This run uses the IHP SG13G2 PDK with a modified .lib file. The gates' delay, capacitance and power values were changed, so the results differ from those of the original IHP SG13G2. The other PDK files (.lef, .gds, wire RC) are unchanged.

**src/rtl/alu_arbiter.sv**
```systemverilog
`default_nettype none
// ============================================================================
//  Module      : alu_arbiter
//  Description : Shares one combinational ALU between two requesters.
//                Round-robin grant in IDLE. The winner's operands and command
//                are registered onto the ALU inputs. They are held for SETTLE
//                cycles so the ripple chain can settle. The result and flags
//                are then captured and returned over a valid/ready response.
//  Ports       : clk, rst_n (sync, active-low)
//                req_valid/ready/a/b/cmd [0|1]  - request channels
//                rsp_valid/ready [0|1]          - response handshake
//                rsp_result, rsp_carryout/zero/overflow - shared response bus
//                alu_operandA/B, alu_command    - registered drive to the ALU
//                alu_result, alu_carryout/zero/overflow - from the ALU
//                busy                           - high outside IDLE
//  Revision    : 1.0 - initial release
// ============================================================================
module alu_arbiter #(
  parameter int WIDTH  = 32,
  parameter int SETTLE = 4
) (
  input  logic             clk,
  input  logic             rst_n,
  input  logic             req_valid0,
  input  logic             req_valid1,
  output logic             req_ready0,
  output logic             req_ready1,
  input  logic [WIDTH-1:0] req_a0,
  input  logic [WIDTH-1:0] req_a1,
  input  logic [WIDTH-1:0] req_b0,
  input  logic [WIDTH-1:0] req_b1,
  input  logic [2:0]       req_cmd0,
  input  logic [2:0]       req_cmd1,
  output logic             rsp_valid0,
  output logic             rsp_valid1,
  input  logic             rsp_ready0,
  input  logic             rsp_ready1,
  output logic [WIDTH-1:0] rsp_result,
  output logic             rsp_carryout,
  output logic             rsp_zero,
  output logic             rsp_overflow,
  output logic [WIDTH-1:0] alu_operandA,
  output logic [WIDTH-1:0] alu_operandB,
  output logic [2:0]       alu_command,
  input  logic [WIDTH-1:0] alu_result,
  input  logic             alu_carryout,
  input  logic             alu_zero,
  input  logic             alu_overflow,
  output logic             busy
);

  // A SETTLE of 0 is treated as 1 so that capture never happens on the
  // same edge that loads the ALU inputs.
  localparam int SETTLE_EFF = (SETTLE < 1) ? 1 : SETTLE;
  localparam int CNT_W      = (SETTLE_EFF > 1) ? $clog2(SETTLE_EFF) : 1;
  localparam logic [CNT_W-1:0] CNT_INIT = CNT_W'(SETTLE_EFF - 1);

  typedef enum logic [1:0] {
    ST_IDLE    = 2'd0,
    ST_SETTLE  = 2'd1,
    ST_RESPOND = 2'd2
  } state_t;

  state_t           state_q, state_d;
  logic             last_q, last_d;       // requester served most recently
  logic             id_q, id_d;           // requester owning the in-flight op
  logic [CNT_W-1:0] cnt_q, cnt_d;
  logic [WIDTH-1:0] op_a_q, op_a_d;
  logic [WIDTH-1:0] op_b_q, op_b_d;
  logic [2:0]       cmd_q, cmd_d;
  logic [WIDTH-1:0] res_q, res_d;
  logic             cout_q, cout_d;
  logic             zero_q, zero_d;
  logic             ovf_q, ovf_d;
  logic             rsp_valid_q, rsp_valid_d;

  logic grant0, grant1;
  logic sel_rsp_ready;

  always_comb begin
    // On a tie the requester that was not served last wins.
    grant0 = req_valid0 && (!req_valid1 || last_q);
    grant1 = req_valid1 && (!req_valid0 || !last_q);
    // rst_n gates ready so nothing is accepted while reset is asserted.
    req_ready0 = (state_q == ST_IDLE) && grant0 && rst_n;
    req_ready1 = (state_q == ST_IDLE) && grant1 && rst_n;
    // Only the owner's rsp_ready can complete the response.
    sel_rsp_ready = id_q ? rsp_ready1 : rsp_ready0;

    state_d     = state_q;
    last_d      = last_q;
    id_d        = id_q;
    cnt_d       = cnt_q;
    op_a_d      = op_a_q;
    op_b_d      = op_b_q;
    cmd_d       = cmd_q;
    res_d       = res_q;
    cout_d      = cout_q;
    zero_d      = zero_q;
    ovf_d       = ovf_q;
    rsp_valid_d = rsp_valid_q;

    case (state_q)
      ST_IDLE: begin
        if (req_ready0) begin
          op_a_d  = req_a0;
          op_b_d  = req_b0;
          cmd_d   = req_cmd0;
          id_d    = 1'b0;
          cnt_d   = CNT_INIT;
          state_d = ST_SETTLE;
        end else if (req_ready1) begin
          op_a_d  = req_a1;
          op_b_d  = req_b1;
          cmd_d   = req_cmd1;
          id_d    = 1'b1;
          cnt_d   = CNT_INIT;
          state_d = ST_SETTLE;
        end
      end
      ST_SETTLE: begin
        if (cnt_q != '0) begin
          cnt_d = cnt_q - 1'b1;
        end else begin
          res_d       = alu_result;
          cout_d      = alu_carryout;
          zero_d      = alu_zero;
          ovf_d       = alu_overflow;
          rsp_valid_d = 1'b1;
          state_d     = ST_RESPOND;
        end
      end
      ST_RESPOND: begin
        if (rsp_valid_q && sel_rsp_ready) begin
          rsp_valid_d = 1'b0;
          last_d      = id_q;
          state_d     = ST_IDLE;
        end
      end
      default: state_d = ST_IDLE;
    endcase
  end

  always_ff @(posedge clk) begin
    if (!rst_n) begin
      state_q     <= ST_IDLE;
      last_q      <= 1'b1;
      id_q        <= 1'b0;
      cnt_q       <= '0;
      op_a_q      <= '0;
      op_b_q      <= '0;
      cmd_q       <= '0;
      res_q       <= '0;
      cout_q      <= 1'b0;
      zero_q      <= 1'b0;
      ovf_q       <= 1'b0;
      rsp_valid_q <= 1'b0;
    end else begin
      state_q     <= state_d;
      last_q      <= last_d;
      id_q        <= id_d;
      cnt_q       <= cnt_d;
      op_a_q      <= op_a_d;
      op_b_q      <= op_b_d;
      cmd_q       <= cmd_d;
      res_q       <= res_d;
      cout_q      <= cout_d;
      zero_q      <= zero_d;
      ovf_q       <= ovf_d;
      rsp_valid_q <= rsp_valid_d;
    end
  end

  assign rsp_valid0   = rsp_valid_q && !id_q;
  assign rsp_valid1   = rsp_valid_q && id_q;
  assign rsp_result   = res_q;
  assign rsp_carryout = cout_q;
  assign rsp_zero     = zero_q;
  assign rsp_overflow = ovf_q;
  assign alu_operandA = op_a_q;
  assign alu_operandB = op_b_q;
  assign alu_command  = cmd_q;
  assign busy         = (state_q != ST_IDLE);

endmodule
`default_nettype wire

```
**config.mk**
```make
export PLATFORM = ihp-sg13g2
export DESIGN_NAME = alu_arbiter
export DESIGN_NICKNAME = d
export VERILOG_FILES = /design/src/rtl/alu_arbiter.sv
export SDC_FILE = /design/constraint.sdc
export NUM_CORES = 1
export LEC_CHECK = 0
export ABC_AREA = 1
export BUFFER_PORTS_ARGS = -buffer_cell sg13g2_buf_2
export CORE_ASPECT_RATIO = 1.2
export CORE_MARGIN = 20
export CORE_UTILIZATION = 29
export DETAILED_ROUTE_END_ITERATION = 6
export GPL_ROUTABILITY_DRIVEN = 1
export GPL_TIMING_DRIVEN = 0
export LIB_FILES = /design/modified/sg13g2_stdcell_typ_1p20V_25C.lib
export PLACE_DENSITY = 0.52
export SLEW_MARGIN = 30
export SYNTH_ARGS = -nofsm -noshare
export SYNTH_HDL_FRONTEND = slang
export SYNTH_SLANG_ARGS = --single-unit
```
**constraint.sdc**
```tcl
create_clock -name clk -period 1.4 [get_ports clk]
set_clock_uncertainty 0.15 [all_clocks]
set_input_delay 0 -clock clk [delete_from_list [all_inputs] [get_ports clk]]
set_output_delay 0 -clock clk [all_outputs]
set_load 0.02 [all_outputs]
```
**ihp-sg13g2_excerpts/config.mk**
```make
# From ihp-sg13g2/config.mk (excerpt)
# A value set with ?= is a default, which the design's own settings replace.
export DONT_USE_CELLS += \
sg13g2_lgcp_1 \
sg13g2_sighold \
sg13g2_slgcp_1 \
sg13g2_dfrbp_2
export CORE_MARGIN ?= 17.5
export PLACE_DENSITY ?= 0.65
export MIN_ROUTING_LAYER    ?= Metal2
export MAX_ROUTING_LAYER    ?= Metal5
```
**ihp-sg13g2_excerpts/tech.lef**
```lef
# From ihp-sg13g2/lef/sg13g2_tech.lef (excerpt)
LAYER Metal2
  TYPE ROUTING ;
  DIRECTION VERTICAL ;
  PITCH 0.48 ;
  WIDTH 0.20 ;
END Metal2
LAYER Metal3
  TYPE ROUTING ;
  DIRECTION HORIZONTAL ;
  PITCH 0.42 ;
  WIDTH 0.20 ;
END Metal3
LAYER Metal4
  TYPE ROUTING ;
  DIRECTION VERTICAL ;
  PITCH 0.48 ;
  WIDTH 0.20 ;
END Metal4
LAYER Metal5
  TYPE ROUTING ;
  DIRECTION HORIZONTAL ;
  PITCH 0.42 ;
  WIDTH 0.20 ;
END Metal5
# From ihp-sg13g2/lef/sg13g2_stdcell.lef (excerpt)
SITE CoreSite
  CLASS CORE ;
  SIZE 0.48 BY 3.78 ;
END CoreSite
```
**ihp-sg13g2_excerpts/setRC.tcl**
```tcl
# From ihp-sg13g2/setRC.tcl (excerpt)
# Resistance in kohm and capacitance in pF, per um of wire. Final timing uses extracted values instead.
set_layer_rc -layer Metal2 -resistance 2.53519E-03 -capacitance 1.69121E-04
set_layer_rc -layer Metal3 -resistance 1.54329E-03 -capacitance 1.82832E-04
set_layer_rc -layer Metal4 -resistance 6.31424E-04 -capacitance 1.66454E-04
set_layer_rc -layer Metal5 -resistance 6.84051E-04 -capacitance 8.57431E-05
set_wire_rc -signal -resistance 2.07259E-03 -capacitance 1.73072E-04
set_wire_rc -clock -resistance 2.48603E-03 -capacitance 1.44812E-04
```
**ihp-sg13g2_excerpts/modified/cells.lib**
```liberty
/* Modified .lib (not the original IHP SG13G2 values) */
/* An excerpt, not the whole library; the values are the modified ones that the flow read. It holds,
   for a selection of cell families, the type with the most instances after synthesis of run 1. It
   also covers part of the worst setup path after layout of run 1. Some of that path's arcs have
   their delay table, with only the index points near the path's slews and loads. The other tables
   are samples, cut to their first index points. Other cells, attributes and tables are omitted. */
/* /design/modified/sg13g2_stdcell_typ_1p20V_25C.lib (modified) */
library (sg13g2_stdcell_typ_1p20V_25C) {
  delay_model : table_lookup;
  capacitive_load_unit (1,pf);
  leakage_power_unit : "1pW";
  time_unit : "1ns";
  voltage_unit : "1V";
  nom_voltage : 1.2;
  power_lut_template (POWER_7x7ds1) {
    variable_1 : input_transition_time;
    variable_2 : total_output_net_capacitance;
  }
  lu_table_template (TIMING_DELAY_7x7ds1) {
    variable_1 : input_net_transition;
    variable_2 : total_output_net_capacitance;
  }
  power_lut_template (passive_POWER_7x1ds1) {
    variable_1 : input_transition_time;
  }
  cell (sg13g2_a21oi_1) {
    area : 9.072;
    cell_leakage_power : 116.767;
    pin (Y) {
      direction : "output";
      function : "!((A1*A2)+B1)";
      timing () {
        related_pin : "A1";
        timing_sense : negative_unate;
        timing_type : combinational;
        cell_rise (TIMING_DELAY_7x7ds1) {
          index_1 ("0.0186, 0.0966");
          index_2 ("0.001, 0.0234");
          values ( \
            "0.0469102, 0.178703", \
            "0.0726478, 0.211162" \
          );
        }
      }
      internal_power () {
        related_pin : "B1";
        rise_power (POWER_7x7ds1) {
          index_1 ("0.0186, 0.0966");
          index_2 ("0.001, 0.0234, 0.039");
          values ( \
            "0.00244731, 0.00293559, 0.00289055", \
            "0.00238244, 0.00266401, 0.00271643" \
          );
        }
      }
    }
    pin (A1) {
      direction : "input";
      capacitance : 0.00382768;
    }
    pin (A2) {
      direction : "input";
      capacitance : 0.00387285;
    }
    pin (B1) {
      direction : "input";
      capacitance : 0.00365543;
    }
  }
  cell (sg13g2_and2_1) {
    area : 9.072;
    cell_leakage_power : 163.756;
    pin (X) {
      direction : "output";
      function : "(A*B)";
      timing () {
        related_pin : "A";
        timing_sense : positive_unate;
        timing_type : combinational;
        cell_rise (TIMING_DELAY_7x7ds1) {
          index_1 ("0.0186, 0.0966, 0.174");
          index_2 ("0.001, 0.0234, 0.039");
          values ( \
            "0.0629826, 0.128328, 0.169846", \
            "0.0935628, 0.159833, 0.201278", \
            "0.11363, 0.180685, 0.222346" \
          );
        }
      }
    }
    pin (A) {
      direction : "input";
      capacitance : 0.00343246;
    }
    pin (B) {
      direction : "input";
      capacitance : 0.00342376;
    }
  }
  cell (sg13g2_buf_2) {
    area : 9.072;
    cell_leakage_power : 154.313;
    pin (X) {
      direction : "output";
      function : "A";
    }
    pin (A) {
      direction : "input";
      capacitance : 0.00238353;
    }
  }
  cell (sg13g2_buf_8) {
    area : 23.5872;
    pin (X) {
      direction : "output";
      function : "A";
      timing () {
        related_pin : "A";
        timing_sense : positive_unate;
        timing_type : combinational;
        cell_fall (TIMING_DELAY_7x7ds1) {
          index_1 ("0.0186, 0.0966");
          index_2 ("0.001, 0.1872, 0.312");
          values ( \
            "0.0624104, 0.127298, 0.162659", \
            "0.099196, 0.165281, 0.200702" \
          );
        }
      }
    }
    pin (A) {
      direction : "input";
      capacitance : 0.00779486;
    }
  }
  cell (sg13g2_dfrbpq_1) {
    area : 48.9888;
    cell_leakage_power : 393.097;
    pin (Q) {
      direction : "output";
      function : "IQ";
    }
    pin (CLK) {
      direction : "input";
      capacitance : 0.00276968;
      internal_power () {
        rise_power (passive_POWER_7x1ds1) {
          index_1 ("0.0186, 0.0966, 0.174");
          values ( \
            "0.0121515, 0.0117266, 0.0117556" \
          );
        }
      }
    }
    pin (D) {
      direction : "input";
      capacitance : 0.00141962;
    }
    pin (RESET_B) {
      direction : "input";
      capacitance : 0.00508666;
    }
    ff (IQ,IQN) {
      clear : "RESET_B'";
      clocked_on : "CLK";
      next_state : "D";
    }
  }
  cell (sg13g2_dfrbpq_2) {
    area : 50.8032;
    pin (Q) {
      direction : "output";
      function : "IQ";
      timing () {
        related_pin : "CLK";
        timing_sense : non_unate;
        timing_type : rising_edge;
        cell_fall (TIMING_DELAY_7x7ds1) {
          index_1 ("0.0186, 0.0966, 0.174");
          index_2 ("0.001, 0.0468, 0.078");
          values ( \
            "0.178472, 0.245211, 0.282724", \
            "0.218679, 0.285341, 0.322895", \
            "0.245766, 0.312423, 0.349981" \
          );
        }
      }
    }
    pin (CLK) {
      direction : "input";
      capacitance : 0.00277906;
    }
    pin (D) {
      direction : "input";
      capacitance : 0.00142328;
    }
    pin (RESET_B) {
      direction : "input";
      capacitance : 0.00513072;
    }
    ff (IQ,IQN) {
      clear : "RESET_B'";
      clocked_on : "CLK";
      next_state : "D";
    }
  }
  cell (sg13g2_inv_1) {
    area : 5.4432;
    cell_leakage_power : 59.223;
    pin (Y) {
      direction : "output";
      function : "!(A)";
      timing () {
        related_pin : "A";
        timing_sense : negative_unate;
        timing_type : combinational;
        cell_rise (TIMING_DELAY_7x7ds1) {
          index_1 ("0.0186, 0.0966, 0.174");
          index_2 ("0.001, 0.0234, 0.039");
          values ( \
            "0.0298188, 0.123101, 0.185799", \
            "0.0577584, 0.1847, 0.249896", \
            "0.071716, 0.233493, 0.306294" \
          );
        }
      }
    }
    pin (A) {
      direction : "input";
      capacitance : 0.00278143;
    }
  }
  cell (sg13g2_nand2_2) {
    area : 10.8864;
    pin (Y) {
      direction : "output";
      function : "!(A*B)";
      timing () {
        related_pin : "A";
        timing_sense : negative_unate;
        timing_type : combinational;
        cell_rise (TIMING_DELAY_7x7ds1) {
          index_1 ("0.0186, 0.0966");
          index_2 ("0.001, 0.0468");
          values ( \
            "0.0210581, 0.0892939", \
            "0.0401411, 0.133233" \
          );
        }
        cell_fall (TIMING_DELAY_7x7ds1) {
          index_1 ("0.0186, 0.0966");
          index_2 ("0.001, 0.0468");
          values ( \
            "0.0285918, 0.132342", \
            "0.0501241, 0.174982" \
          );
        }
      }
    }
    pin (A) {
      direction : "input";
      capacitance : 0.00670994;
    }
    pin (B) {
      direction : "input";
      capacitance : 0.00685576;
    }
  }
  cell (sg13g2_nand3b_1) {
    area : 12.7008;
    cell_leakage_power : 110.31;
    pin (Y) {
      direction : "output";
      function : "!(!A_N*B*C)";
    }
    pin (A_N) {
      direction : "input";
      capacitance : 0.00266707;
    }
    pin (B) {
      direction : "input";
      capacitance : 0.00356771;
    }
    pin (C) {
      direction : "input";
      capacitance : 0.00358781;
    }
  }
  cell (sg13g2_nor2_2) {
    area : 10.8864;
    pin (Y) {
      direction : "output";
      function : "!(A+B)";
      timing () {
        related_pin : "A";
        timing_sense : negative_unate;
        timing_type : combinational;
        cell_rise (TIMING_DELAY_7x7ds1) {
          index_1 ("0.0186, 0.0966");
          index_2 ("0.001, 0.0234");
          values ( \
            "0.0397885, 0.107265", \
            "0.0633554, 0.138267" \
          );
        }
      }
    }
    pin (A) {
      direction : "input";
      capacitance : 0.00615152;
    }
    pin (B) {
      direction : "input";
      capacitance : 0.00594058;
    }
  }
  cell (sg13g2_nor2b_1) {
    area : 9.072;
    cell_leakage_power : 104.206;
    pin (Y) {
      direction : "output";
      function : "!(A+!B_N)";
      internal_power () {
        related_pin : "B_N";
        rise_power (POWER_7x7ds1) {
          index_1 ("0.0186, 0.0966");
          index_2 ("0.001, 0.0234, 0.039");
          values ( \
            "0.00288145, 0.00299191, 0.00298403", \
            "0.00281566, 0.00295704, 0.00301891" \
          );
        }
      }
    }
    pin (A) {
      direction : "input";
      capacitance : 0.00309889;
    }
    pin (B_N) {
      direction : "input";
      capacitance : 0.00240189;
    }
  }
  cell (sg13g2_nor2b_2) {
    area : 12.7008;
    pin (Y) {
      direction : "output";
      function : "!(A+!B_N)";
      timing () {
        related_pin : "A";
        timing_sense : negative_unate;
        timing_type : combinational;
        cell_fall (TIMING_DELAY_7x7ds1) {
          index_1 ("0.0186, 0.0966, 0.174");
          index_2 ("0.001, 0.0468");
          values ( \
            "0.0202527, 0.076974", \
            "0.0396885, 0.123636", \
            "0.0499155, 0.158727" \
          );
        }
      }
    }
    pin (A) {
      direction : "input";
      capacitance : 0.00601195;
    }
    pin (B_N) {
      direction : "input";
      capacitance : 0.0028413;
    }
  }
  cell (sg13g2_o21ai_1) {
    area : 9.072;
    cell_leakage_power : 119.042;
    pin (Y) {
      direction : "output";
      function : "!((A1+A2)*B1)";
      timing () {
        related_pin : "A1";
        timing_sense : negative_unate;
        timing_type : combinational;
        cell_rise (TIMING_DELAY_7x7ds1) {
          index_1 ("0.0186, 0.0966");
          index_2 ("0.001, 0.0234, 0.039");
          values ( \
            "0.0942465, 0.315314, 0.466687", \
            "0.134441, 0.361005, 0.512778" \
          );
        }
      }
    }
    pin (A1) {
      direction : "input";
      capacitance : 0.00431558;
    }
    pin (A2) {
      direction : "input";
      capacitance : 0.00427597;
    }
    pin (B1) {
      direction : "input";
      capacitance : 0.00410833;
    }
  }
  cell (sg13g2_tiehi) {
    area : 7.2576;
    cell_leakage_power : 56.3241;
    pin (L_HI) {
      direction : "output";
      function : "1";
    }
  }
}
```
(results with the modified .lib)
* After elaboration in Yosys (flattened, before gate mapping)
Cells that the tools add are included.
** Cells by class
- Add/sub/neg operators :: 1
- Multipliers :: 0
- Div/mod/pow operators :: 0
- Order comparisons :: 0
- Equality and inequality tests :: 6
- Shifts and indexed selects :: 0
- Mux-type cells :: 21
- Bitwise gates (word level) :: 1
- Reductions and logical operators :: 27
** Operators by type and width (number)
- 32-bit 2-to-1 mux :: 4
- 2-bit 2-to-1 mux :: 7
- 2-bit nonzero test :: 5
- 1-bit logical AND :: 9
- 3-bit AND reduction :: 3
- 3-bit 2-to-1 mux :: 2
- 2-bit != test (second input constant) :: 3
- 2-bit one-hot mux with 3 select lines :: 1
- 2-bit AND reduction :: 3
- 1-bit 2-to-1 mux :: 5
- 1-bit zero test :: 4
- 2-bit one-hot mux with 2 select lines :: 1
- 3-bit != test (second input constant) :: 1
- 2-bit by 1-bit equality test with 1-bit output (second input constant) :: 1
- 2-bit equality test (second input constant) :: 1
- 2-bit zero test :: 1
- 1-bit logical OR :: 2
- 1-bit one-hot mux with 2 select lines :: 1
- 2-bit by 1-bit subtractor with 2-bit output (second input constant) :: 1
- 1-bit NOT :: 1
** Word-level totals
- Bits in registers :: 109
- Latch bits :: 0
- RAM bits :: 0
- ROM bits :: 0
- Input port bits :: 175
- Memories kept :: 0

* Longest topological paths before layout
Gate-level depths: netlist of run 1.
- Word-level depth :: 8
- Gate-level depth with buffers :: 11
- Mapped depth without buffers :: 8

* Least setup slack after synthesis of run 1
No wires, ideal clock.
- Path kind :: register to register
- From :: register last_q
- To :: register cmd_q[0] (netlist: alu_command[0])
- Arrival :: 969 ps
- Required time :: 1124 ps
- Slack :: 155 ps
- Cell stages (with the launch flop) :: 11
- Path buffers :: 3
- Cells stage by stage :: dfrbpq_1 -> nand2_2 -> nand2_1 -> nor2_2 -> buf_4 -> nor2_2 -> buf_8 -> buf_16 -> nand2_2 -> nor2b_1 -> nor2b_2
** On the way
- Word-level cells in the longest chain between the ends :: 7
- Elaborated cells on any way between the ends :: 12
** RTL lines
- start: declaration :: line 65 : logic last_q, last_d;
- start signal: assignment :: line 160 : last_q <= last_d;
- 1-bit zero test :: line 83 : grant1 = req_valid1 && (!req_valid0 || !last_q);
- 1-bit logical OR :: line 83
- 1-bit logical AND :: line 83
- 1-bit logical AND (2 in series) :: line 86 : req_ready1 = (state_q == ST_IDLE) && grant1 && rst_n;
- 2-bit nonzero test (no line)
- 2-bit AND reduction (no line)
- end signal: assignment :: line 165 : cmd_q <= cmd_d;
- end: declaration :: line 70 : logic [2:0] cmd_q, cmd_d;
Parallel ways exist; a longest one is shown, timed or not.
A chain may end at the register's enable or synchronous reset.

* Final worst setup path of run 1
- From :: register state_q[1]
- To :: register op_a_q[25] (netlist: alu_operandA[25])
** On the way
- Word-level cells in the longest chain between the ends :: 5
- Elaborated cells on any way between the ends :: 8
** RTL lines
- start: declaration :: line 64 : state_t state_q, state_d;
- start signal: assignment :: line 159 : state_q <= state_d;
- 2-bit zero test * :: line 85, 86, 103
- 1-bit logical AND, on equally long branches (2 in series) :: line 85, 86
- 2-bit nonzero test (no line)
- 2-bit AND reduction (no line)
- end signal: assignment :: line 163 : op_a_q <= op_a_d;
- end: declaration :: line 68 : logic [WIDTH-1:0] op_a_q, op_a_d;
Every way passes the cells marked *; elsewhere a longest branch is shown, timed or not.

* Use of the excerpt's cells after synthesis of run 1
** Instances and area
- nor2b_1 :: number 182, area of all instances 1651.1 µm²
- dfrbpq_1 :: number 109, area of all instances 5339.8 µm²
- a21oi_1 :: number 107, area of all instances 970.7 µm²
- nand3b_1 :: number 67, area of all instances 851.0 µm²
- inv_1 :: number 42, area of all instances 228.6 µm²
- o21ai_1 :: number 35, area of all instances 317.5 µm²
- nand2_2 :: number 22, area of all instances 239.5 µm²
- buf_2 :: number 22, area of all instances 199.6 µm²
- nor2b_2 :: number 20, area of all instances 254.0 µm²
- buf_8 :: number 7, area of all instances 165.1 µm²
- nor2_2 :: number 4, area of all instances 43.5 µm²
- and2_1 :: number 1, area of all instances 9.1 µm²
- tiehi :: number 1, area of all instances 7.3 µm²
- types not in the excerpt (11) :: number 107, area of all instances 968.9 µm²
- total :: number 726, area of all instances 11245.7 µm²

* Slew, load and delay along the final worst setup path of run 1
Loads are pin plus wire capacitance. Wire resistance can move a delay away from a plain table lookup.
** Launch
- Path kind :: register to register
- Launch clock arrival :: 0.2822 ns
** Arcs
- dfrbpq_2 :: arc CLK to Q, edge in and out rise to fall, wire delay to the input 0.0000 ns, input transition 0.0296 ns, load capacitance 0.0212 pF, arc delay 0.2136 ns, arrival at the output 0.4958 ns
- nor2_2 :: arc A to Y, edge in and out fall to rise, wire delay to the input 0.0001 ns, input transition 0.0482 ns, load capacitance 0.0108 pF, arc delay 0.0794 ns, arrival at the output 0.5753 ns
- nand2_2 :: arc A to Y, edge in and out rise to fall, wire delay to the input 0.0001 ns, input transition 0.0644 ns, load capacitance 0.0189 pF, arc delay 0.0864 ns, arrival at the output 0.6618 ns
- nor2_2 :: arc B to Y, edge in and out fall to rise, wire delay to the input 0.0003 ns, input transition 0.0743 ns, load capacitance 0.0102 pF, arc delay 0.0784 ns, arrival at the output 0.7405 ns
- buf_8 :: arc A to X, edge in and out rise to rise, wire delay to the input 0.0001 ns, input transition 0.0667 ns, load capacitance 0.0642 pF, arc delay 0.1027 ns, arrival at the output 0.8434 ns
- nor2_2 :: arc A to Y, edge in and out rise to fall, wire delay to the input 0.0011 ns, input transition 0.0447 ns, load capacitance 0.0187 pF, arc delay 0.0582 ns, arrival at the output 0.9026 ns
- buf_8 :: arc A to X, edge in and out fall to fall, wire delay to the input 0.0002 ns, input transition 0.0436 ns, load capacitance 0.0259 pF, arc delay 0.0828 ns, arrival at the output 0.9857 ns
- buf_16 :: arc A to X, edge in and out fall to fall, wire delay to the input 0.0004 ns, input transition 0.0253 ns, load capacitance 0.0585 pF, arc delay 0.0755 ns, arrival at the output 1.0616 ns
- buf_16 :: arc A to X, edge in and out fall to fall, wire delay to the input 0.0002 ns, input transition 0.0261 ns, load capacitance 0.0252 pF, arc delay 0.0702 ns, arrival at the output 1.1321 ns
- buf_16 :: arc A to X, edge in and out fall to fall, wire delay to the input 0.0005 ns, input transition 0.0207 ns, load capacitance 0.0781 pF, arc delay 0.0766 ns, arrival at the output 1.2092 ns
- nand2_2 :: arc A to Y, edge in and out fall to rise, wire delay to the input 0.0004 ns, input transition 0.0292 ns, load capacitance 0.0052 pF, arc delay 0.0302 ns, arrival at the output 1.2398 ns
- nor2b_2 :: arc B_N to Y, edge in and out rise to rise, wire delay to the input 0.0000 ns, input transition 0.0308 ns, load capacitance 0.0091 pF, arc delay 0.1094 ns, arrival at the output 1.3493 ns
- nor2b_2 :: arc A to Y, edge in and out rise to fall, wire delay to the input 0.0001 ns, input transition 0.0564 ns, load capacitance 0.0033 pF, arc delay 0.0332 ns, arrival at the output 1.3826 ns
** At the end point
- Arrival :: 1.3826 ns
- Required time :: 1.4119 ns
- Slack :: 0.0293 ns

(results with the modified .lib)
==> results of run 1 <==
-- worst reg2reg max path: stages (launching register included) --
cell,delay [ps]
dfrbpq_2,210
nor2_2,80
nand2_2,90
nor2_2,80
buf_8,100
nor2_2,60
buf_8,80
buf_16,80
buf_16,70
buf_16,80
nand2_2,30
nor2b_2,110
nor2b_2,30
-- power by group through the flow --
stage / clock [uW] / sequential, uW / combinational [uW]
2_1_floorplan: 0 / 5420 / 855
3_3_place_gp: 0 / 5250 / 1700
3_5_place_dp: 0 / 5260 / 1770
4_1_cts: 2830 / 5220 / 2250
5_1_grt: 2940 / 5240 / 2660
6_report: 2730 / 5220 / 2460
-- per-layer routing --
| layer | part of all wire (%) | vias to the layer above | routed length [um] | global-route usage, % |
|---|---|---|---|---|
| Metal5 | 0 | - | 0 | 0 |
| Metal4 | 3.5 | 0 | 1260 | 0.354 |
| Metal3 | 43 | 150 | 15600 | 12.9 |
| Metal2 | 54 | 2988 | 19500 | 21.5 |
| Metal1 | - | 3641 | - | - |
-- kinds of logic (layout without fill, tap and decap cells) --
| group | after synthesis | after routing | synth area share (%) |
|---|---|---|---|
| DFF | 109 | 109 | 47.5 |
| and+or+nand+nor | 369 | 369 | 31.9 |
| AOI/OAI and AO/OA | 144 | 144 | 11.7 |
| other | 1 | 109 | 0.0645 |
| buffers and inverters | 103 | 658 | 8.79 |
-- what timing repair did --
action / 4_1_cts / 5_1_grt
hold buffers: 176 / 0
setup endpoints to repair: 104 / 89
endpoints found under the hold margin: 109 / 0
pin swaps: 7 / 9
setup buffers: 14 / 13
resized for setup: 105 / 111
-- state kept, by name, summed over array words and instances, names as in the netlist --
| signal | count |
|---|---|
| rsp_result | 32 |
| rsp_overflow | 1 |
| cnt_q | 2 |
| rsp_valid_q | 1 |
| alu_operandA | 32 |
| alu_operandB | 32 |
| last_q | 1 |
| id_q | 1 |
| rsp_zero | 1 |
| state_q | 2 |
| rsp_carryout | 1 |
| alu_command | 3 |
-- metrics by stage --
step	worst slack (ps)	cell area, um2
after floorplan	155	12000
after global placement	-146	14600
after detailed placement	-689	15000
after CTS	-1.83	19200
after global routing	-57.8	20000
final	29.3	20000
-- worst max path at each step --
stage / end / depth (start not counted) / slack [ps] / from
floorplan: alu_command[0] / 10 / 150 / last_q
global placement: alu_operandB[3] / 8 / -150 / last_q
detailed placement: alu_operandA[28] / 12 / -690 / last_q
CTS: alu_operandA[23] / 12 / -2 / state_q[1]
global route: alu_operandB[3] / 12 / -60 / state_q[1]
finish: alu_operandA[25] / 12 / 30 / state_q[1]
-- layout by cell type (no fill, tap or decap) --
cell           instances
a21oi_1               96
a21oi_2               12
a221oi_1               1
and2_1                 1
buf_1                 42
buf_16                27
buf_2                310
buf_4                 12
buf_8                 43
dfrbpq_1             105
dfrbpq_2               4
dlygate4sd3_1        176
inv_1                 41
inv_2                  4
inv_4                  3
nand2_1               48
nand2_2               32
nand3_1                3
nand3b_1              67
nor2_1                 3
nor2_2                 8
nor2b_1              146
nor2b_2               56
nor3_1                 4
nor3_2                 1
o21ai_1               35
tiehi                109
-- layout make-up --
type	count	area share, %
tie	109	3.96
sequential	109	26.8
clock inverter	3	0.0817
multi-input combinational	513	25.8
inverter	45	1.34
buffer	58	4.48
timing repair buffer	535	33.8
clock buffer	17	3.75
==> impl_results.md, run 1 <==
* CTS H-tree lvls at 4
* Worst r2r dst: alu_operandA[25]
* Synthesis-stage register bit count at 109
* Cell accounting for the most synthesized area: dfrbpq_1
* Placed cells at 1,168
* GR Overflow Total at 0
* Deepest clock path buffer count at 2
* First-pass GRT wire length at 52,700 um
* Total GRT Usage at 8.44%
* Top FF cell, synth: dfrbpq_1
* Final RePlAce weighted congestion at 0.566
* Largest stage delay, worst path at 210 ps
* Status: finished with violations
* Initial antenna violation count at 0
* Commonest cells in the netlist: nor2b_1 (182), dfrbpq_1 (109), a21oi_1 (107), nand3b_1 (67), nand2_1 (58)
* Final period util at 97.9%
* Max-slew violation count at 0
* Internal at 8260 uW
* Reg area at 5350 um2
* FP Rows at 56
* Slew HR at 89.8%
* DR WL/cell at 26.2 um
* # Taps at 0
* Max Freq at 0.730 GHz
* Switching fraction of total power at 20.7%
* Hold WC Path Type: in -> reg
* CP max-delay cell: dfrbpq_2
* Worst Path Required at 1410 ps
* CTS Buf Count at 17
* Worst Hold Launch: rst_n
* Core area at 38,000 um2
* Clock slew seen by the registers of the worst setup and hold paths at 30 ps
* Min cycle time layout at 1370 ps
* Worst Hold Slack at 1.20 ps
* CP Max Fanout at 8
* Worst setup path class: reg -> reg
* Dominant cell by count in the synthesized netlist: nor2b_1
* Vias in the first global route at 7,073
* Vias per cell at 4.88
* Worst-Margin Slew at 255 ps
* IO Count at 282
* Area share of the largest cell type after synthesis at 47.5%
* CTS tree: built
* Synth area leaders: dfrbpq_1 (47%), nor2b_1 (15%), a21oi_1 (8.6%), nand3b_1 (7.6%), nand2_1 (3.7%)
* Sequential share of power at 50.1%
* Clock Power Share at 26.2%
* Area of the multi-input gates at 5160 um2
* Hold Vio Cnt, Final at 0
* Fin util at 52.6%
* Max-cap violations at 0
* Area Overhead vs Synth at 77.7%
* ANT nets after route at 0
* # DRC at 0
* Worst-Skew Late Latency at 280 ps
* Crit path capture type: register
* # clock sinks at 109
* Antenna diode count at 0
* Via count at 6,779
* Crit-path cells: nor2_2 -> nand2_2 -> nor2_2 -> buf_8 -> nor2_2 -> buf_8 -> buf_16 -> buf_16 -> buf_16 -> nand2_2 -> nor2b_2 -> nor2b_2
* PD cells at 521 nW/um2
* Hold depth at 4
* Final setup viols at 0
* I/O Buffers at 280
* Power, Total at 10,400 uW
* Crit-path leading delay family: simple AND/OR/NAND/NOR gates
* YS warnings at 1
* Reg-to-reg critical path startpoint: state_q[1]
* Cell Area, Synth at 11,200 um2
* Drt total wl at 36,400 um
* Distinct cells, synth at 24
* Drt first pass iters at 4
* Die area at 56,200 um2
* CP Buf/Inv Count at 5
* Pin count of the biggest net entering global routing at 17
* Mapped Cells at 726
* Worst EP arrival at 1380 ps
* Syn_area_per_cell at 15.5 um2
* Fin Setup TNS at 0 ps
* Initial Utilization at 29.6%
* Die Width at 220 um
* Share of layout cells above drive strength 1 at 36.9%
* Failing checks: fanout limit
* Startpoint types: register
* Fin cells at 1,389
* Initial drt markers at 247
* Max-fanout violation count at 1
* Leakage at 1.23 uW
* Gate power share at 23.6%
* RSZ-0062 raised after global routing: true
* R2r worst-path depth at 12
* Fillers at 2,151
* Max IR drop VDD at 8470 uV
* Sw Pwr at 2150 uW
* Root Driver: buf_8
* Die Y at 256 um
* Worst R2R Setup Slack at 30 ps
* Hold endpoint: alu_operandA[12]
* Seq/Total Area, Yosys at 47.5%
* Final nets at 1,563
* Detailed Place HPWL at 26,700 um
Note: power is estimated with default switching activity, not from simulation.
==> run 2: changes to the inputs <==
--- a/config.mk
+++ b/config.mk
@@ -9,12 +9,12 @@
 export BUFFER_PORTS_ARGS = -buffer_cell sg13g2_buf_2
 export CORE_ASPECT_RATIO = 1.2
 export CORE_MARGIN = 20
-export CORE_UTILIZATION = 29
+export CORE_UTILIZATION = 37
 export DETAILED_ROUTE_END_ITERATION = 6
 export GPL_ROUTABILITY_DRIVEN = 1
 export GPL_TIMING_DRIVEN = 0
 export LIB_FILES = /design/modified/sg13g2_stdcell_typ_1p20V_25C.lib
-export PLACE_DENSITY = 0.52
+export PLACE_DENSITY = 0.72
 export SLEW_MARGIN = 30
 export SYNTH_ARGS = -nofsm -noshare
 export SYNTH_HDL_FRONTEND = slang
(results with the modified .lib)
==> impl_results.md, run 2 (synthesized netlist as in run 1, its figures left out) <==
* Max-slew violation count at 0
* First-pass GRT wire length at 54,500 um
* Sequential share of power at 50.3%
* Initial antenna violation count at 0
* GR Util Metal4 at 0.757%
* Total GRT Usage at 10.6%
* Final nets at 1,554
* Vias in the first global route at 7,194
* R2r worst-path depth at 8
* CP Buf/Inv Count at 6
* Area after DPL at 15,000 um2
* Core area at 29,400 um2
* Die area at 46,000 um2
* Final period util at 102%
* Antenna diode count at 0
* I/O Buffers at 280
* Commonest non-fill, non-tap cell in the layout: buf_2
* Worst R2R Setup Slack at -10 ps
* Hold WC Path Type: in -> reg
* Clock slew seen by the registers of the worst setup and hold paths at 30 ps
* Detailed Place HPWL at 25,400 um
* Area Overhead vs Synth at 76.3%
* Gate power share at 23.7%
* Final setup viols at 2
* Placed cells at 1,168
* Die Width at 199 um
* Metal3 usage at 14.6%
* Min cycle time layout at 1430 ps
* Initial Utilization at 38.2%
* Fin cells at 1,380
* Via count at 7,119
* Drt first pass iters at 4
* Crit-path leading delay family: buffers and inverters
* Leakage at 0.752 uW
* Post-route cell area at 19,800 um2
* GR Overflow Total at 0
* Worst Hold Slack at 108 ps
* Crit path capture type: register
* Deepest clock path buffer count at 2
* Slew HR at 90.5%
* FP Rows at 49
* CTS Buf Count at 17
* Hold Vio Cnt, Final at 0
* Worst-Margin Slew at 238 ps
* Largest stage delay, worst path at 370 ps
* Initial drt markers at 398
* Final RePlAce weighted congestion at 0.592
* Worst r2r dst: alu_operandA[20]
* # clock sinks at 109
* Max Freq at 0.701 GHz
* GR peak layer: Metal2
* Crit-path cells: dlygate4sd3_1 -> buf_8 -> inv_4 -> nor3_1 -> buf_4 -> buf_4 -> buf_4 -> nand3b_1 -> nor2b_2 -> nor2b_2 -> nor2b_2
* Fin Setup TNS at -41.9 ps
* Worst Path Required at 1410 ps
* Grt Metal2 use at 28.3%
* CTS tree: built
* Drt total wl at 37,900 um
* Most frequent cells in the layout: buf_2 (298), dlygate4sd3_1 (175), nor2b_1 (155)
* Worst setup path class: in -> reg
* PD cells at 524 nW/um2
* CTS H-tree lvls at 4
* Share of layout cells above drive strength 1 at 35.1%
* # DRC at 0
* Vias per cell at 5.16
* Post-route setup slack at -25.6 ps
* Die Y at 231 um
* Startpoint types: primary input
* IO Count at 282
* Failing checks: fanout limit, setup timing
* CP max-delay cell: dlygate4sd3_1
* DP Worst Slack at -661 ps
* Max-cap violations at 0
* Worst Hold Launch: req_valid1
* Root Driver: buf_8
* Status: finished with violations
* DR WL/cell at 27.5 um
* Reg-to-reg critical path startpoint: state_q[1]
* Max IR drop VDD at 8840 uV
* Max-fanout violation count at 1
* Pin count of the biggest net entering global routing at 17
* Worst EP arrival at 1440 ps
* Clock Power Share at 26.0%
* Hold depth at 5
* Internal at 8240 uW
* Hold endpoint: id_q
* Switching fraction of total power at 20.7%
* Sw Pwr at 2150 uW
* ANT nets after route at 0
* Fillers at 1,328
* Worst-Skew Late Latency at 280 ps
* RSZ-0062 raised after global routing: true
* # Taps at 0
* CP Max Fanout at 8
[run 2: cell count changes in the layout (fill, tap and decap cells not counted), sizes merged]
cell | previous run | this run
buf | 434 | 426
dlygate4sd3 | 176 | 175
[run 2: how the worst max path moves through the flow]
stage	from	to	slack [ps]	depth (start not counted)
3_3_place_gp	last_q	alu_operandB[0]	-110	8
2_1_floorplan	last_q	alu_command[0]	150	10
4_1_cts	state_q[0]	alu_operandA[31]	2	12
3_5_place_dp	state_q[1]	alu_command[0]	-660	12
6_report	rst_n	alu_operandA[20]	-30	11
5_1_grt	state_q[1]	alu_operandA[21]	-80	8
[run 2: power groups by stage]
| stage | clock (uW) | combinational (uW) | sequential [uW] |
|---|---|---|---|
| floorplan | 0 | 855 | 5420 |
| global placement | 0 | 1660 | 5250 |
| detailed placement | 0 | 1740 | 5260 |
| CTS | 2760 | 2200 | 5220 |
| global route | 2860 | 2640 | 5250 |
| finish | 2700 | 2460 | 5230 |
[run 2: stage by stage]
stage          util [%]  total power [uW]
4_1_cts            64.8             10200
3_3_place_gp       49.5              6900
2_1_floorplan         -              6270
5_1_grt            67.4             10700
6_report           67.4             10400
3_5_place_dp       50.8              7000
[run 2: layer usage]
metal | share of wire [%] | routed length [um] | vias up
Metal2 | 55 | 20900 | 3215
Metal5 | 0 | 0 | -
Metal4 | 6.1 | 2310 | 0
Metal3 | 39 | 14700 | 274
Metal1 | - | - | 3630
[run 2: worst register-to-register path, stage by stage, from the launching register on]
cell and delay, ps:
dfrbpq_2 220, nor3_1 160, buf_4 180, buf_4 120, buf_4 120, nand3b_1 140
nor2b_2 120, nor2b_2 60, nor2b_2 30
[run 2: what timing repair did]
action,in CTS,in global routing
setup buffers,9,11
pin swaps,8,11
hold buffers,175,0
setup endpoints to repair,104,87
hold endpoints to repair,109,0
gates resized for setup,91,104
[run 2: cell type report]
type / count / area (um2) / area share (%)
buffer: 55 / 864 / 4.36
tie: 109 / 791 / 3.99
clock inverter: 3 / 16.3 / 0.0824
timing repair buffer: 529 / 6700 / 33.8
inverter: 45 / 259 / 1.31
sequential: 109 / 5350 / 27.0
multi-input combinational: 513 / 5100 / 25.7
clock buffer: 17 / 749 / 3.78
==> run 3: changes to the inputs <==
--- a/config.mk
+++ b/config.mk
@@ -14,7 +14,7 @@
 export GPL_ROUTABILITY_DRIVEN = 1
 export GPL_TIMING_DRIVEN = 0
 export LIB_FILES = /design/modified/sg13g2_stdcell_typ_1p20V_25C.lib
-export PLACE_DENSITY = 0.72
+export PLACE_DENSITY = 0.75
 export SLEW_MARGIN = 30
 export SYNTH_ARGS = -nofsm -noshare
 export SYNTH_HDL_FRONTEND = slang
==> constraint.sdc (replaced) <==
create_clock -name clk -period 1.3 [get_ports clk]
set_clock_uncertainty 0.15 [all_clocks]
set_input_delay 0 -clock clk [delete_from_list [all_inputs] [get_ports clk]]
set_output_delay 0 -clock clk [all_outputs]
set_load 0.02 [all_outputs]
(results with the modified .lib)
==> impl_results.md, run 3 (synthesized netlist as in run 1, its figures left out) <==
* Status: finished with violations
* Failing checks: hold timing, fanout limit, setup timing
* # clock sinks at 109
* Most frequent cells in the layout: buf_2 (300), dlygate4sd3_1 (179), nor2b_1 (141)
* Worst-Skew Late Latency at 280 ps
* CTS tree: built
* Final period util at 110%
* Final setup viols at 63
* Core area at 29,400 um2
* CP Max Fanout at 8
* Via count at 7,537
* Max Freq at 0.699 GHz
* Pin count of the biggest net entering global routing at 17
* Root Driver: buf_8
* RSZ-0062 raised after global routing: true
* # DRC at 0
* Largest stage delay, worst path at 220 ps
* Detailed Place HPWL at 26,100 um
* GR Overflow Total at 0
* Hold Vio Cnt, Final at 2
* Vias in the first global route at 7,474
* CTS H-tree lvls at 4
* Leakage at 0.714 uW
* Final nets at 1,578
* Crit-path cells: buf_2 -> buf_8 -> nor2_2 -> nand2_2 -> buf_8 -> buf_16 -> buf_16 -> buf_1 -> o21ai_1 -> a21oi_1
* CP Buf/Inv Count at 6
* Worst Path Required at 1290 ps
* Post-route setup slack at -131 ps
* Clock slew seen by the registers of the worst setup and hold paths at 30 ps
* IO Count at 282
* I/O Buffers at 280
* Vias per cell at 5.37
* DR WL/cell at 29.4 um
* Crit path launch: state_q[1]
* Reg-to-reg critical path startpoint: state_q[1]
* Initial antenna violation count at 0
* CTS Buf Count at 17
* # Taps at 0
* Area Overhead vs Synth at 87.7%
* Die Width at 199 um
* ANT nets after route at 0
* Max IR drop VDD at 16,400 uV
* Die Y at 231 um
* Hold WC Path Type: in -> reg
* Commonest non-fill, non-tap cell in the layout: buf_2
* Min cycle time layout at 1430 ps
* Max-fanout violation count at 1
* PD cells at 553 nW/um2
* Drt total wl at 41,300 um
* Total GRT Usage at 11.5%
* Slew HR at 90.5%
* Die area at 46,000 um2
* Max-slew violation count at 0
* Worst Hold Slack at -8.49 ps
* Worst R2R Setup Slack at -130 ps
* Antenna diode count at 0
* Crit path capture type: register
* Final RePlAce weighted congestion at 0.590
* Worst EP arrival at 1420 ps
* Crit-path leading delay family: buffers and inverters
* Worst setup path class: reg -> reg
* Share of layout cells above drive strength 1 at 40.2%
* First-pass GRT wire length at 58,900 um
* Startpoint types: register
* CP max-delay cell: dfrbpq_2
* Worst-Margin Slew at 239 ps
* Worst Hold Launch: rst_n
* Initial Utilization at 38.2%
* FP Rows at 49
* Drt first pass iters at 4
* Deepest clock path buffer count at 2
* Power, Total at 11,700 uW
* Max-cap violations at 0
* Initial drt markers at 428
## run 3: metal layers
| layer | track usage (%) | wire (um) | share of wire [%] |
|---|---|---|---|
| Metal2 | 31.5 | 23100 | 56 |
| Metal3 | 15.2 | 15500 | 38 |
| Metal4 | 1.18 | 2600 | 6.3 |
| Metal5 | 0 | 0 | 0 |
## run 3: repair_timing
item                                    in CTS  in global routing
resized for setup                          214                106
hold buffers                               179                  0
hold endpoints to repair                   109                  0
setup buffers                               21                 21
cloned                                       0                  0
endpoints found under the setup margin     107                 99
pin swaps                                   11                 14
## run 3: final timing paths
kind	endpoint	cells after the start
worst max-delay path	rsp_result[28]	10
worst min-delay path	alu_operandA[14]	4
worst max register to register	rsp_result[28]	10
worst min register to register	rsp_valid_q	2
## run 3: cell type report
type                       count  area, um2
timing repair buffer         554       7480
tie                          109        791
inverter                      45        261
fill                        1169       8320
clock buffer                  17        749
clock inverter                 3       16.3
sequential                   109       5350
buffer                        54       1130
multi-input combinational    513       5340
## run 3: through the flow
stage          area (um2)  setup slack, ps  setup TNS [ps]  util, %  cells
6_report            21100             -131           -2490     71.7   1404
5_1_grt             21100             -217           -9170     71.7   1404
4_1_cts             20200            -63.5           -1020     68.5   1386
3_5_place_dp        15000             -767          -38570     50.8   1168
3_3_place_gp        14600             -217           -7030     49.5   1114
2_1_floorplan       12000             54.6               0        -    834
## run 3: power breakdown
group / total [uW] / switching [uW] / internal (uW)
clock: 2930 / 978 / 1960
sequential: 5650 / 154 / 5500
combinational: 3080 / 1360 / 1730
## run 3: worst register-to-register path, stage delays in order, from the launching register on
cell and delay, ps:
dfrbpq_2 220, buf_2 90, buf_8 70, nor2_2 70
nand2_2 80, buf_8 110, buf_16 80, buf_16 70
buf_1 80, o21ai_1 180, a21oi_1 90
